## config.mk

```make
export PLATFORM = asap7
export DESIGN_NAME = decode_stage
export DESIGN_NICKNAME = d
export VERILOG_FILES = /design/src/rtl/cpu_pkg.sv /design/src/rtl/decode_fields.sv /design/src/rtl/decode_stage.sv
export SDC_FILE = /design/constraint.sdc
export NUM_CORES = 1
export LEC_CHECK = 0
export ABC_AREA = 1
export BUFFER_PORTS_ARGS = -buffer_cell BUFx2_ASAP7_75t_R
export CORE_ASPECT_RATIO = 1.1
export CORE_MARGIN = 1
export CORE_UTILIZATION = 40
export CORNER = WC
export DETAILED_ROUTE_END_ITERATION = 16
export SYNTH_ARGS = -nofsm -noshare
export SYNTH_HDL_FRONTEND = slang
export SYNTH_HIERARCHICAL = 1
export SYNTH_MINIMUM_KEEP_SIZE = 0
export SYNTH_SLANG_ARGS = --single-unit
```

## constraint.sdc

```tcl
# times in ps, capacitances in fF
create_clock -name clk -period 518 [get_ports clk]
set_clock_uncertainty 10 [all_clocks]
set_input_delay 25.9 -clock clk [delete_from_list [all_inputs] [get_ports clk]]
set_output_delay 25.9 -clock clk [all_outputs]
set_load 5 [all_outputs]
```

## src/rtl/cpu_pkg.sv

```systemverilog
// Shared CPU definitions: condition encodings and instruction field layout.
package cpu_pkg;

  typedef enum logic [1:0] {
    COND_AL = 2'd0,  // always execute
    COND_Z  = 2'd1,  // execute when zero flag set
    COND_NZ = 2'd2,  // execute when zero flag clear
    COND_C  = 2'd3   // execute when carry flag set
  } cond_e;

  typedef enum logic [2:0] {
    FLD_COND,
    FLD_OP,
    FLD_DEST,
    FLD_SRC1,
    FLD_SRC2,
    FLD_SHIFT
  } field_e;

  // LSB position of each field in an instruction laid out MSB-first as
  // cond | op_code | dest | src1 | src2 | shift.
  function automatic int field_lsb(input field_e f, input int op_w, input int reg_w);
    case (f)
      FLD_COND:  return 1 + 3 * reg_w + op_w;
      FLD_OP:    return 1 + 3 * reg_w;
      FLD_DEST:  return 1 + 2 * reg_w;
      FLD_SRC1:  return 1 + reg_w;
      FLD_SRC2:  return 1;
      default:   return 0;
    endcase
  endfunction

endpackage

```

## src/rtl/decode_fields.sv

```systemverilog
// Combinational instruction slicer, shared with the existing decoder.
module decode_fields
  import cpu_pkg::*;
#(
  parameter  int REG_W  = 3,
  parameter  int OP_W   = 4,
  localparam int INST_W = 2 + OP_W + 3 * REG_W + 1
) (
  input  logic [INST_W-1:0] inst,
  output logic [1:0]        cond,
  output logic [OP_W-1:0]   op_code,
  output logic [REG_W-1:0]  dest_reg,
  output logic [REG_W-1:0]  src_reg_1,
  output logic [REG_W-1:0]  src_reg_2,
  output logic              shift
);
  localparam int COND_LSB  = field_lsb(FLD_COND, OP_W, REG_W);
  localparam int OP_LSB    = field_lsb(FLD_OP, OP_W, REG_W);
  localparam int DEST_LSB  = field_lsb(FLD_DEST, OP_W, REG_W);
  localparam int SRC1_LSB  = field_lsb(FLD_SRC1, OP_W, REG_W);
  localparam int SRC2_LSB  = field_lsb(FLD_SRC2, OP_W, REG_W);
  localparam int SHIFT_LSB = field_lsb(FLD_SHIFT, OP_W, REG_W);

  assign cond      = inst[COND_LSB +: 2];
  assign op_code   = inst[OP_LSB +: OP_W];
  assign dest_reg  = inst[DEST_LSB +: REG_W];
  assign src_reg_1 = inst[SRC1_LSB +: REG_W];
  assign src_reg_2 = inst[SRC2_LSB +: REG_W];
  assign shift     = inst[SHIFT_LSB];
endmodule

```

## src/rtl/decode_stage.sv

```systemverilog
// Decode stage: slices instructions, drops condition-failed ones and holds
// passing ones in a 2-entry skid buffer with fully registered outputs.
module decode_stage
  import cpu_pkg::*;
#(
  parameter  int                     REG_W        = 3,
  parameter  int                     OP_W         = 4,
  parameter  logic [(2**OP_W)-1:0]   ILLEGAL_MASK = '0,
  localparam int                     INST_W       = 2 + OP_W + 3 * REG_W + 1
) (
  input  logic              clk,
  input  logic              rst,
  input  logic [INST_W-1:0] in_inst,
  input  logic              in_valid,
  output logic              in_ready,
  input  logic              flag_z,
  input  logic              flag_c,
  input  logic              flush,
  output logic [1:0]        out_cond,
  output logic [OP_W-1:0]   out_op_code,
  output logic [REG_W-1:0]  out_dest_reg,
  output logic [REG_W-1:0]  out_src_reg_1,
  output logic [REG_W-1:0]  out_src_reg_2,
  output logic              out_shift,
  output logic              out_illegal,
  output logic              out_valid,
  input  logic              out_ready,
  output logic [15:0]       squash_cnt
);
  typedef struct packed {
    logic [1:0]       cond;
    logic [OP_W-1:0]  op_code;
    logic [REG_W-1:0] dest_reg;
    logic [REG_W-1:0] src_reg_1;
    logic [REG_W-1:0] src_reg_2;
    logic             shift;
    logic             illegal;
  } entry_t;

  entry_t      new_entry;
  entry_t      head_q;       // oldest entry, drives the out_* ports directly
  entry_t      skid_q;       // second entry, only meaningful when count_q == 2
  logic [1:0]  count_q;
  logic [1:0]  count_n;
  logic        out_valid_q;
  logic        in_ready_q;
  logic [15:0] squash_q;
  logic        cond_pass;
  logic        accept;
  logic        push;
  logic        pop;

  decode_fields #(.REG_W(REG_W), .OP_W(OP_W)) u_fields (
    .inst      (in_inst),
    .cond      (new_entry.cond),
    .op_code   (new_entry.op_code),
    .dest_reg  (new_entry.dest_reg),
    .src_reg_1 (new_entry.src_reg_1),
    .src_reg_2 (new_entry.src_reg_2),
    .shift     (new_entry.shift)
  );

  assign new_entry.illegal = ILLEGAL_MASK[new_entry.op_code];

  // Evaluate the condition code against the flags of the accepting cycle.
  always_comb begin
    // NOTE: default first so no path through the case leaves cond_pass unassigned (latch).
    cond_pass = 1'b0;
    case (cond_e'(new_entry.cond))
      COND_AL: cond_pass = 1'b1;
      COND_Z:  cond_pass = flag_z;
      COND_NZ: cond_pass = !flag_z;
      COND_C:  cond_pass = flag_c;
      default: cond_pass = 1'b0;
    endcase
  end

  assign accept  = in_valid && in_ready_q;
  assign push    = accept && cond_pass && !flush;
  assign pop     = out_valid_q && out_ready;
  assign count_n = flush ? 2'd0 : (count_q - {1'b0, pop} + {1'b0, push});

  // Buffer occupancy, handshake flags, entry storage and squash counter.
  always_ff @(posedge clk) begin
    // NOTE: non-blocking assignments so every register samples pre-edge values.
    if (rst) begin
      count_q     <= 2'd0;
      out_valid_q <= 1'b0;
      in_ready_q  <= 1'b1;
      squash_q    <= 16'd0;
      head_q      <= '0;
      // NOTE: the skid slot is cleared too; it is tiny and keeps reset state fully defined.
      skid_q      <= '0;
    end else begin
      count_q     <= count_n;
      out_valid_q <= (count_n != 2'd0);
      // After an accept with one entry left, a second accept could still arrive
      // while that entry stalls, so ready only reopens one cycle later.
      in_ready_q  <= (count_n == 2'd0) || ((count_n == 2'd1) && !accept);
      if (!flush) begin
        if (pop) begin
          if (count_q == 2'd2) head_q <= skid_q;
          else if (push)       head_q <= new_entry;
        end else if ((count_q == 2'd0) && push) begin
          head_q <= new_entry;
        end
        if (push && (((count_q == 2'd1) && !pop) || ((count_q == 2'd2) && pop)))
          skid_q <= new_entry;
        if (accept && !cond_pass && (squash_q != 16'hFFFF))
          squash_q <= squash_q + 16'd1;
      end
    end
  end

  assign in_ready      = in_ready_q;
  assign out_valid     = out_valid_q;
  assign squash_cnt    = squash_q;
  assign out_cond      = head_q.cond;
  assign out_op_code   = head_q.op_code;
  assign out_dest_reg  = head_q.dest_reg;
  assign out_src_reg_1 = head_q.src_reg_1;
  assign out_src_reg_2 = head_q.src_reg_2;
  assign out_shift     = head_q.shift;
  assign out_illegal   = head_q.illegal;
endmodule

```

==> flow_metrics.py, run 1 <==
metrics = {
    "power": {
        "irDropWorstVdd_mv": 1.57,
        "p_int_uw": 128,
        "swShare": 0.284,
        "pwr-share-comb": 0.182,
        "p_sw_uw": 51.3,
        "seq_power_share": 0.541,
        "p_leak_nw": 656,
        "powerDensity_mw_per_mm2": 3450,
        "p_clk_frac": 0.277,
    },
    "timing": {
        "worst_pin_slew_ps": 190,
        "max_freq_mhz": 2220,
        "period_share": 0.868,
        "relSlewSlack": 0.407,
        "setup-tns-final_ps": 0,
        "period_minus_slack_ps": 450,
        "hold_viol": 0,
        "rsz0062_at_grt": "false",
        "finalMaxSlewViolations": 0,
        "finalSetupViolCount": 0,
    },
    "job": {
        "cap_violations": 0,
    },
    "layout": {
        "area_delta_synth_final_pct": 13.0,
        "final_cell_mix": "100 x BUFx2, 54 x INVx1, 52 x DFFHQNx1",
        "final_common_cell": "BUFx2",
        "finalNetCount": 469,
        "instances_no_fill": 529,
        "drive_above_1_share": 0.430,
        "num-fill-cells": 590,
        "antenna_cells": 0,
    },
    "clock_network": {
        "clk_pin_slew_ps": 47,
        "clockBufferDepth": 2,
        "root_buffer": "BUFx4",
        "clkSinkCount": 52,
        "cts_tree": "built",
        "clk_latency_ps": 87,
        "h-tree-depth": 2,
        "post_cts_resize_count": 0,
        "numCtsBuffers": 5,
    },
    "setup_path": {
        "critPathCaptureType": "flop",
        "required_ps": 580,
        "critical_path.max_stage_delay_ps": 107,
        "path_class": "flop to flop",
        "cp.buffers_inverters": 2,
        "crit_path_start_kind": "flop",
        "slowest_stage": "DFFHQNx1",
        "crit_chain": "NOR2x1, INVx2, NOR3x1, NAND2x1, OAI21x1, BUFx2, OAI21x1, AND3x2",
        "crit_fanout": 8,
        "cp_common_cell": "OAI21x1",
        "worstPathArrival_ps": 511,
        "cpLargestDelayFamily": "simple AND/OR/NAND/NOR gates",
    },
    "hold_path": {
        "worst_hold_path_type": "input port to flop",
    },
    "place": {
        "dp.cells": 488,
        "routabilityCongestion": 0.520,
        "io_buffers": 56,
        "dp_hpwl_microns": 635,
    },
    "synthesis": {
        "synth-seq-area-share": 0.328,
        "ys_types": 30,
        "synth_fp_nets": 412,
        "async_flop_share": 0,
        "synth_area_leaders": "DFFHQNx1 33%, OA21x2 8.2%, NAND2x1 7.9%",
        "syn_area_sq_um": 46.2,
        "synth_area_leader_cell": "DFFHQNx1",
        "ys_warn_count": 33,
        "netlist.area_leader.share": 0.328,
        "synthFlopType": "DFFHQNx1",
        "yosys_register_bits": 52,
        "syn_inst": 389,
        "syn_avg_cell_area_sq_um": 0.119,
    },
    "floorplan": {
        "core_sq_um": 113,
        "die_h_microns": 13.3,
        "start_util": 0.409,
        "die_w_microns": 12.2,
        "rows": 41,
        "pin_count": 58,
        "die_area_sq_um": 163,
    },
    "drt": {
        "avgRoutedWirePerCell_microns": 1.54,
        "drtPass1Iterations": 2,
        "route.vias.total": 3108,
        "ant_nets": 0,
        "finalWirelength_microns": 814,
        "drtIter0Drc": 29,
        "drc": 0,
        "vias_per_cell": 5.88,
    },
    "grt": {
        "track_usage": 0.0626,
        "grt_max_degree": 23,
        "grt_pass1_wl_microns": 1340,
        "grt_pass1_vias": 2954,
        "gr-total-overflow": 0,
    },
    "status": {
        "status": "complete, no violations",
    },
}
==> synthesized netlist by cell type, types with 6 or more instances <==
master,n
BUFx2,33
INVx1,54
OA21x2,37
NOR2x1,18
DFFHQNx1,52
OAI21x1,16
NAND2x1,42
AO21x1,7
OA211x2,16
INVx2,7
BUFx3,6
AOI21x1,30
OR4x1,17
NAND3x1,6
BUFx6f,13
==> logic make-up after synthesis <==
family | synth area share
buffers and inverters | 0.172
other | 0.000946
AO/OA/AOI/OAI | 0.251
flip-flops | 0.328
AND/OR/NAND/NOR | 0.237
XOR/XNOR | 0.0104
==> layer usage <==
metal / wire, microns / vias to the layer above / track usage / part of all wire
M7: 0 / - / 0 / 0
M6: 0 / 0 / 0 / 0
M5: 35 / 0 / 0.0229 / 0.043
M4: 59 / 34 / 0.0216 / 0.072
M3: 388 / 110 / 0.123 / 0.48
M2: 330 / 1626 / 0.139 / 0.41
M1: - / 1338 / - / -
==> per-stage QoR <==
stage	setup WS (ps)	util	hold slack [ps]	total power [mW]	cell area, sq um
after CTS	68.6	0.458	0.334	0.181	51.7
after global placement	74.6	0.434	68.2	0.131	49.0
after detailed placement	71.2	0.434	68.4	0.132	49.0
after floorplan	69.3	-	40.7	0.127	46.2
final	68.2	0.462	3.10	0.180	52.2
after global routing	52.9	0.462	0.126	0.186	52.2
==> worst reg2reg max path: stages, from the launching register on <==
cell,delay [ps]
DFFHQNx1,107
NOR2x1,48
INVx2,25
NOR3x1,28
NAND2x1,52
OAI21x1,40
BUFx2,59
OAI21x1,25
AND3x2,42
==> worst paths after layout <==
| kind | from | to | slack, ps | cells after the start |
|---|---|---|---|---|
| worst min-delay path | in_inst[5] | skid_q[6] | 3 | 3 |
| worst min register to register | squash_cnt[9] | squash_cnt[9] | 67 | 1 |
| worst max-delay path | squash_cnt[10] | squash_cnt[2] | 68 | 8 |
| worst max register to register | squash_cnt[10] | squash_cnt[2] | 68 | 8 |
==> power groups by stage <==
stage	logic (mW)	registers, mW	clock network [mW]
3_3_place_gp	0.0297	0.102	0
3_5_place_dp	0.0299	0.102	0
6_report	0.0329	0.0975	0.0500
2_1_floorplan	0.0256	0.101	0
5_1_grt	0.0346	0.0976	0.0537
4_1_cts	0.0325	0.0975	0.0512
==> final cells by class <==
type                            count  area (sq um)  area share
Multi-Input combinational cell    219          23.1       0.442
Sequential cell                    52          15.2       0.290
Timing Repair Buffer              103          7.73       0.148
Inverter                           64          3.02      0.0578
Tap cell                           82          2.39      0.0458
Clock buffer                        6         0.627      0.0120
Clock inverter                      2         0.175     0.00335
Tie cell                            1        0.0437    0.000838
==> timing repair <==
item,in CTS,in global routing
hold buffers,26,7
endpoints found under the hold margin,22,7
setup endpoints to repair,0,0
setup buffers,0,0
Power figures use the tool's default switching activity.
==> run 2, diff against run 1 <==
- CTS_BUF_LIST: unset -> BUFx8_ASAP7_75t_R
==> run 2 against run 1 <==
Routed wire length shrank 0.86%. Sequential share of layout area grew 0.50 points. Largest power group unchanged. Largest cell class unchanged. Critical path type unchanged. Critical path depth is the same.
==> flow_metrics.py, run 2 (synthesis results as in run 1) <==
metrics = {
    "setup_path": {
        "rr_worst_depth": 8,
        "reg2reg_from": "squash_cnt[10]",
        "crit_path_start_kind": "flop",
        "crit_end": "squash_cnt[2]",
        "reg2reg_slack_ps": 74,
        "r2r_end": "squash_cnt[2]",
        "crit_fanout": 8,
        "required_ps": 563,
        "path_class": "flop to flop",
        "worstPathArrival_ps": 489,
        "startpoint": "squash_cnt[10]",
        "critPathCaptureType": "flop",
    },
    "drt": {
        "ant_nets": 0,
        "finalWirelength_microns": 807,
        "drc": 0,
        "drtPass1Iterations": 3,
        "route.vias.total": 3039,
        "vias_per_cell": 5.95,
        "avgRoutedWirePerCell_microns": 1.58,
        "drtIter0Drc": 50,
    },
    "clock_network": {
        "post_cts_resize_count": 0,
        "cts_tree": "built",
        "clk_pin_slew_ps": 29,
        "clockBufferDepth": 2,
        "root_buffer": "BUFx8",
        "clkSinkCount": 52,
        "clk_latency_ps": 71,
        "h-tree-depth": 2,
        "post-cts-setup-buffers": 0,
        "numCtsBuffers": 5,
    },
    "grt": {
        "grt_pass1_vias": 2925,
        "gr-total-overflow": 0,
        "track_usage": 0.0624,
        "grt_pass1_wl_microns": 1330,
        "grt_max_degree": 23,
    },
    "job": {
        "cap_violations": 0,
    },
    "layout": {
        "drive_above_1_share": 0.406,
        "fin_area_sq_um": 51.3,
        "antenna_cells": 0,
        "final_common_cell": "BUFx2",
        "num-fill-cells": 596,
        "final_cell_mix": "82 x BUFx2, 54 x INVx1, 52 x DFFHQNx1",
        "area_delta_synth_final_pct": 11.0,
        "finalNetCount": 451,
    },
    "power": {
        "powerDensity_mw_per_mm2": 3790,
        "p_leak_nw": 649,
        "irDropWorstVdd_mv": 2.57,
    },
    "floorplan": {
        "die_h_microns": 13.3,
        "core_sq_um": 113,
        "start_util": 0.409,
        "rows": 41,
        "die_area_sq_um": 163,
        "die_w_microns": 12.2,
        "pin_count": 58,
    },
    "timing": {
        "relSlewSlack": 0.403,
        "worst_pin_slew_ps": 191,
        "period_share": 0.857,
        "finalSetupViolCount": 0,
        "period_minus_slack_ps": 444,
        "max_freq_mhz": 2250,
        "rsz0062_at_grt": "false",
        "finalMaxSlewViolations": 0,
        "hold_viol": 0,
        "setup-tns-final_ps": 0,
    },
    "place": {
        "dp_hpwl_microns": 635,
        "routabilityCongestion": 0.520,
        "io_buffers": 56,
        "dpl-instance-area_sq_um": 49.0,
    },
    "hold_path": {
        "worst_hold_path_type": "input port to flop",
        "min_path_cells": 2,
    },
    "status": {
        "status": "complete, no violations",
    },
}
==> run 2: how the worst min path moves through the flow <==
stage,end,from
2_1_floorplan,count_q[1],flush
3_3_place_gp,squash_cnt[9],squash_cnt[9]
3_5_place_dp,squash_cnt[9],squash_cnt[9]
4_1_cts,skid_q[16],in_inst[15]
5_1_grt,skid_q[15],in_inst[14]
6_report,skid_q[15],in_inst[14]
==> run 2: metrics by stage <==
step                      std cells  total power [mW]  worst slack (ps)  hold slack [ps]  utilization
final                           511             0.194              74.0             2.45        0.454
after global routing            511             0.200              56.0             1.21        0.454
after CTS                       511             0.196              73.1             2.24        0.454
after detailed placement        488             0.132              71.2             68.4        0.434
after global placement          488             0.131              74.6             68.2        0.434
after floorplan                 389             0.127              69.3             40.7            -
==> run 2: power breakdown <==
group,internal (mW),switching [mW]
Clock,0.0325,0.0325
Combinational,0.0127,0.0180
Sequential,0.0969,0.00115
Total,0.142,0.0517
==> run 2: routing by layer <==
layer / global-route usage / vias to the layer above / routed length (microns)
M2: 0.139 / 1584 / 327
M7: 0 / - / 0
M6: 0 / 0 / 0
M3: 0.121 / 119 / 382
M1: - / 1302 / -
M5: 0.0221 / 0 / 33
M4: 0.0228 / 34 / 63
==> run 2: what timing repair did <==
action,4_1_cts,5_1_grt
setup endpoints to repair,0,0
hold endpoints to repair,16,0
hold buffers,15,0
==> run 2: final cells by class <==
type / count / area (sq um) / area share
tie: 1 / 0.0437 / 0.000852
sequential: 52 / 15.2 / 0.295
clock inverter: 2 / 0.175 / 0.00341
timing repair buffer: 85 / 6.42 / 0.125
clock buffer: 6 / 1.05 / 0.0205
multi-input combinational: 219 / 23.1 / 0.449
tap: 82 / 2.39 / 0.0466
inverter: 64 / 3.02 / 0.0588
==> run 2: worst max-delay path, stage by stage, from the launching register on <==
cell and delay (ps):
DFFHQNx1 101, NOR2x1 47, INVx2 24, NOR3x1 28, NAND2x1 51, OAI21x1 39
BUFx2 59, OAI21x1 24, AND3x2 42
==> run 3, diff against run 2 <==
- ABC_AREA: 1 -> unset
- CORE_MARGIN: 1 -> 1.2
==> run 3 against run 2 <==
Cell count down 15%. Combinational power down 26%. Worst setup slack worse by 42 ps. Sequential cell count unchanged. Fmax down 8.6%. Largest cell class unchanged.
==> flow_metrics.py, run 3 <==
metrics = {
    "clock_network": {
        "clk_pin_slew_ps": 27,
        "numCtsBuffers": 5,
        "cts_tree": "built",
        "post-cts-setup-buffers": 0,
        "clockBufferDepth": 2,
        "h-tree-depth": 2,
        "root_buffer": "BUFx8",
        "clk_latency_ps": 70,
        "clkSinkCount": 52,
    },
    "timing": {
        "period_share": 0.938,
        "max_freq_mhz": 2060,
        "timing.hold.ws_ps": 4.04,
        "hold_viol": 0,
        "worst_pin_slew_ps": 231,
        "relSlewSlack": 0.277,
        "period_minus_slack_ps": 486,
        "rsz0062_at_grt": "false",
        "finalMaxSlewViolations": 0,
        "finalSetupViolCount": 0,
        "setup-tns-final_ps": 0,
    },
    "layout": {
        "drive_above_1_share": 0.474,
        "final_common_cell": "BUFx2",
        "finalNetCount": 381,
        "fin_area_sq_um": 44.0,
        "final_cell_mix": "81 x BUFx2, 52 x DFFHQNx1, 41 x INVx1, 41 x NAND2x1, 36 x OA211x2",
        "num-fill-cells": 533,
        "antenna_cells": 0,
        "area_delta_synth_final_pct": 14.1,
    },
    "synthesis": {
        "synth-seq-area-share": 0.393,
        "yosys_register_bits": 52,
        "syn_inst": 321,
        "synth_area_leaders": "DFFHQNx1 39%, OA211x2 11%, BUFx2 9.5%",
        "async_flop_share": 0,
        "yosysMostFrequentCell": "DFFHQNx1",
        "synth_top_cells_by_count": "52 x DFFHQNx1, 50 x BUFx2, 43 x INVx1",
        "netlist.area_leader.share": 0.393,
        "synth_area_leader_cell": "DFFHQNx1",
        "syn_avg_cell_area_sq_um": 0.120,
        "ys_types": 24,
        "syn_area_sq_um": 38.6,
        "synthFlopType": "DFFHQNx1",
        "ys_warn_count": 33,
        "synth_fp_nets": 344,
    },
    "place": {
        "dp_hpwl_microns": 468,
        "dpl-instance-area_sq_um": 41.7,
        "routabilityCongestion": 0.530,
        "io_buffers": 56,
    },
    "power": {
        "powerDensity_mw_per_mm2": 4090,
        "seq_power_share": 0.548,
        "irDropWorstVdd_mv": 1.58,
        "p_total_uw": 180,
        "p_leak_nw": 608,
        "p_clk_frac": 0.325,
        "pwr-share-comb": 0.127,
        "swShare": 0.246,
        "p_int_uw": 135,
        "p_sw_uw": 44.3,
    },
    "drt": {
        "finalWirelength_microns": 665,
        "drtPass1Iterations": 4,
        "drtIter0Drc": 63,
        "avgRoutedWirePerCell_microns": 1.54,
        "drc": 0,
        "vias_per_cell": 6.08,
        "route.vias.total": 2631,
        "ant_nets": 0,
    },
    "setup_path": {
        "cp_common_cell": "OR3x1",
        "worstPathArrival_ps": 529,
        "critPathCaptureType": "flop",
        "critical_path.max_stage_delay_ps": 102,
        "crit_chain": "OR5x2, OR4x1, OR3x1, OR3x1, XNOR2x2, AND2x2",
        "required_ps": 561,
        "crit_fanout": 5,
        "crit_path_start_kind": "flop",
        "path_class": "flop to flop",
        "slowest_stage": "OR5x2",
    },
    "floorplan": {
        "pin_count": 58,
        "core_sq_um": 92.8,
        "die_area_sq_um": 149,
        "die_w_microns": 11.8,
        "die_h_microns": 12.7,
        "start_util": 0.416,
        "rows": 37,
    },
    "grt": {
        "gr-total-overflow": 0,
        "grt_max_degree": 49,
        "track_usage": 0.0548,
        "grt_pass1_wl_microns": 1090,
        "grt_pass1_vias": 2460,
    },
    "hold_path": {
        "worst_hold_path_type": "input port to flop",
    },
    "job": {
        "cap_violations": 0,
    },
    "status": {
        "status": "complete, no violations",
    },
}
## run 3: changes by cell type in the layout (fill, tap and decap cells not counted), moves of 4 or more
cell,change
AOI21x1,-28
OA211x2,+20
OA21x2,-19
INVx1,-13
OAI21x1,-12
OR4x1,-12
AO21x1,-7
AND3x1,+6
NAND3x1,-6
OR3x1,+5
OR4x2,+5
XNOR2x2,+5
NAND2x2,-4
NOR2x2,-4
## run 3: worst max-delay path, delay by kind of cell (launching register included)
kind	cells	cell delay, ps
simple gates	5	322
flops	1	92
xor+xnor	1	45
## run 3: final timing paths
path / startpoint / to / slack (ps) / depth (start not counted)
setup / recovery: squash_cnt[4] / squash_cnt[13] / 32 / 6
hold / removal: in_inst[15] / skid_q[16] / 4 / 2
setup reg to reg: squash_cnt[4] / squash_cnt[13] / 32 / 6
hold reg to reg: squash_cnt[15] / squash_cnt[15] / 73 / 1
## run 3: what timing repair did
action	CTS	global route
hold endpoints to repair	17	0
gates resized for setup	0	0
setup endpoints to repair	0	0
hold buffers	17	0
## run 3: power by group through the flow
stage | sequential (mW) | clock, mW | combinational [mW]
6_report | 0.0985 | 0.0584 | 0.0229
4_1_cts | 0.0986 | 0.0596 | 0.0231
3_5_place_dp | 0.102 | 0 | 0.0214
5_1_grt | 0.0986 | 0.0622 | 0.0241
2_1_floorplan | 0.102 | 0 | 0.0178
3_3_place_gp | 0.102 | 0 | 0.0214
## run 3: layout make-up
class / count / area (sq um) / share of cell area
multi-input combinational: 174 / 17.7 / 0.403
sequential: 52 / 15.2 / 0.345
timing repair buffer: 81 / 5.90 / 0.134
tap: 74 / 2.16 / 0.0491
inverter: 43 / 1.91 / 0.0434
clock buffer: 5 / 0.875 / 0.0199
clock inverter: 3 / 0.219 / 0.00497
tie: 1 / 0.0437 / 0.000994
## run 3: cells by family after synthesis
| family | Yosys count | synth area share |
|---|---|---|
| AO/OA/AOI/OAI | 65 | 0.192 |
| other | 1 | 0.00113 |
| XOR/XNOR | 6 | 0.0250 |
| buffers and inverters | 94 | 0.147 |
| flip-flops | 52 | 0.393 |
| AND/OR/NAND/NOR | 103 | 0.242 |
## run 3: routing by layer
metal  global-route usage  up-vias  part of all wire  wire length, microns
M1                      -     1095                 -                     -
M2                  0.120     1394              0.43                   283
M3                  0.106      102              0.46                   306
M4                 0.0167       40             0.057                    38
M5                 0.0255        0             0.056                    37
M6                      0        0                 0                     0
M7                      0        -                 0                     0
## run 3: metrics by stage
| step | worst slack [ps] | utilization | instances |
|---|---|---|---|
| 3_5_place_dp | 30.7 | 0.449 | 408 |
| 6_report | 32.2 | 0.474 | 433 |
| 4_1_cts | 34.3 | 0.474 | 433 |
| 3_3_place_gp | 35.5 | 0.449 | 408 |
| 5_1_grt | 21.9 | 0.474 | 433 |
| 2_1_floorplan | 26.2 | - | 321 |
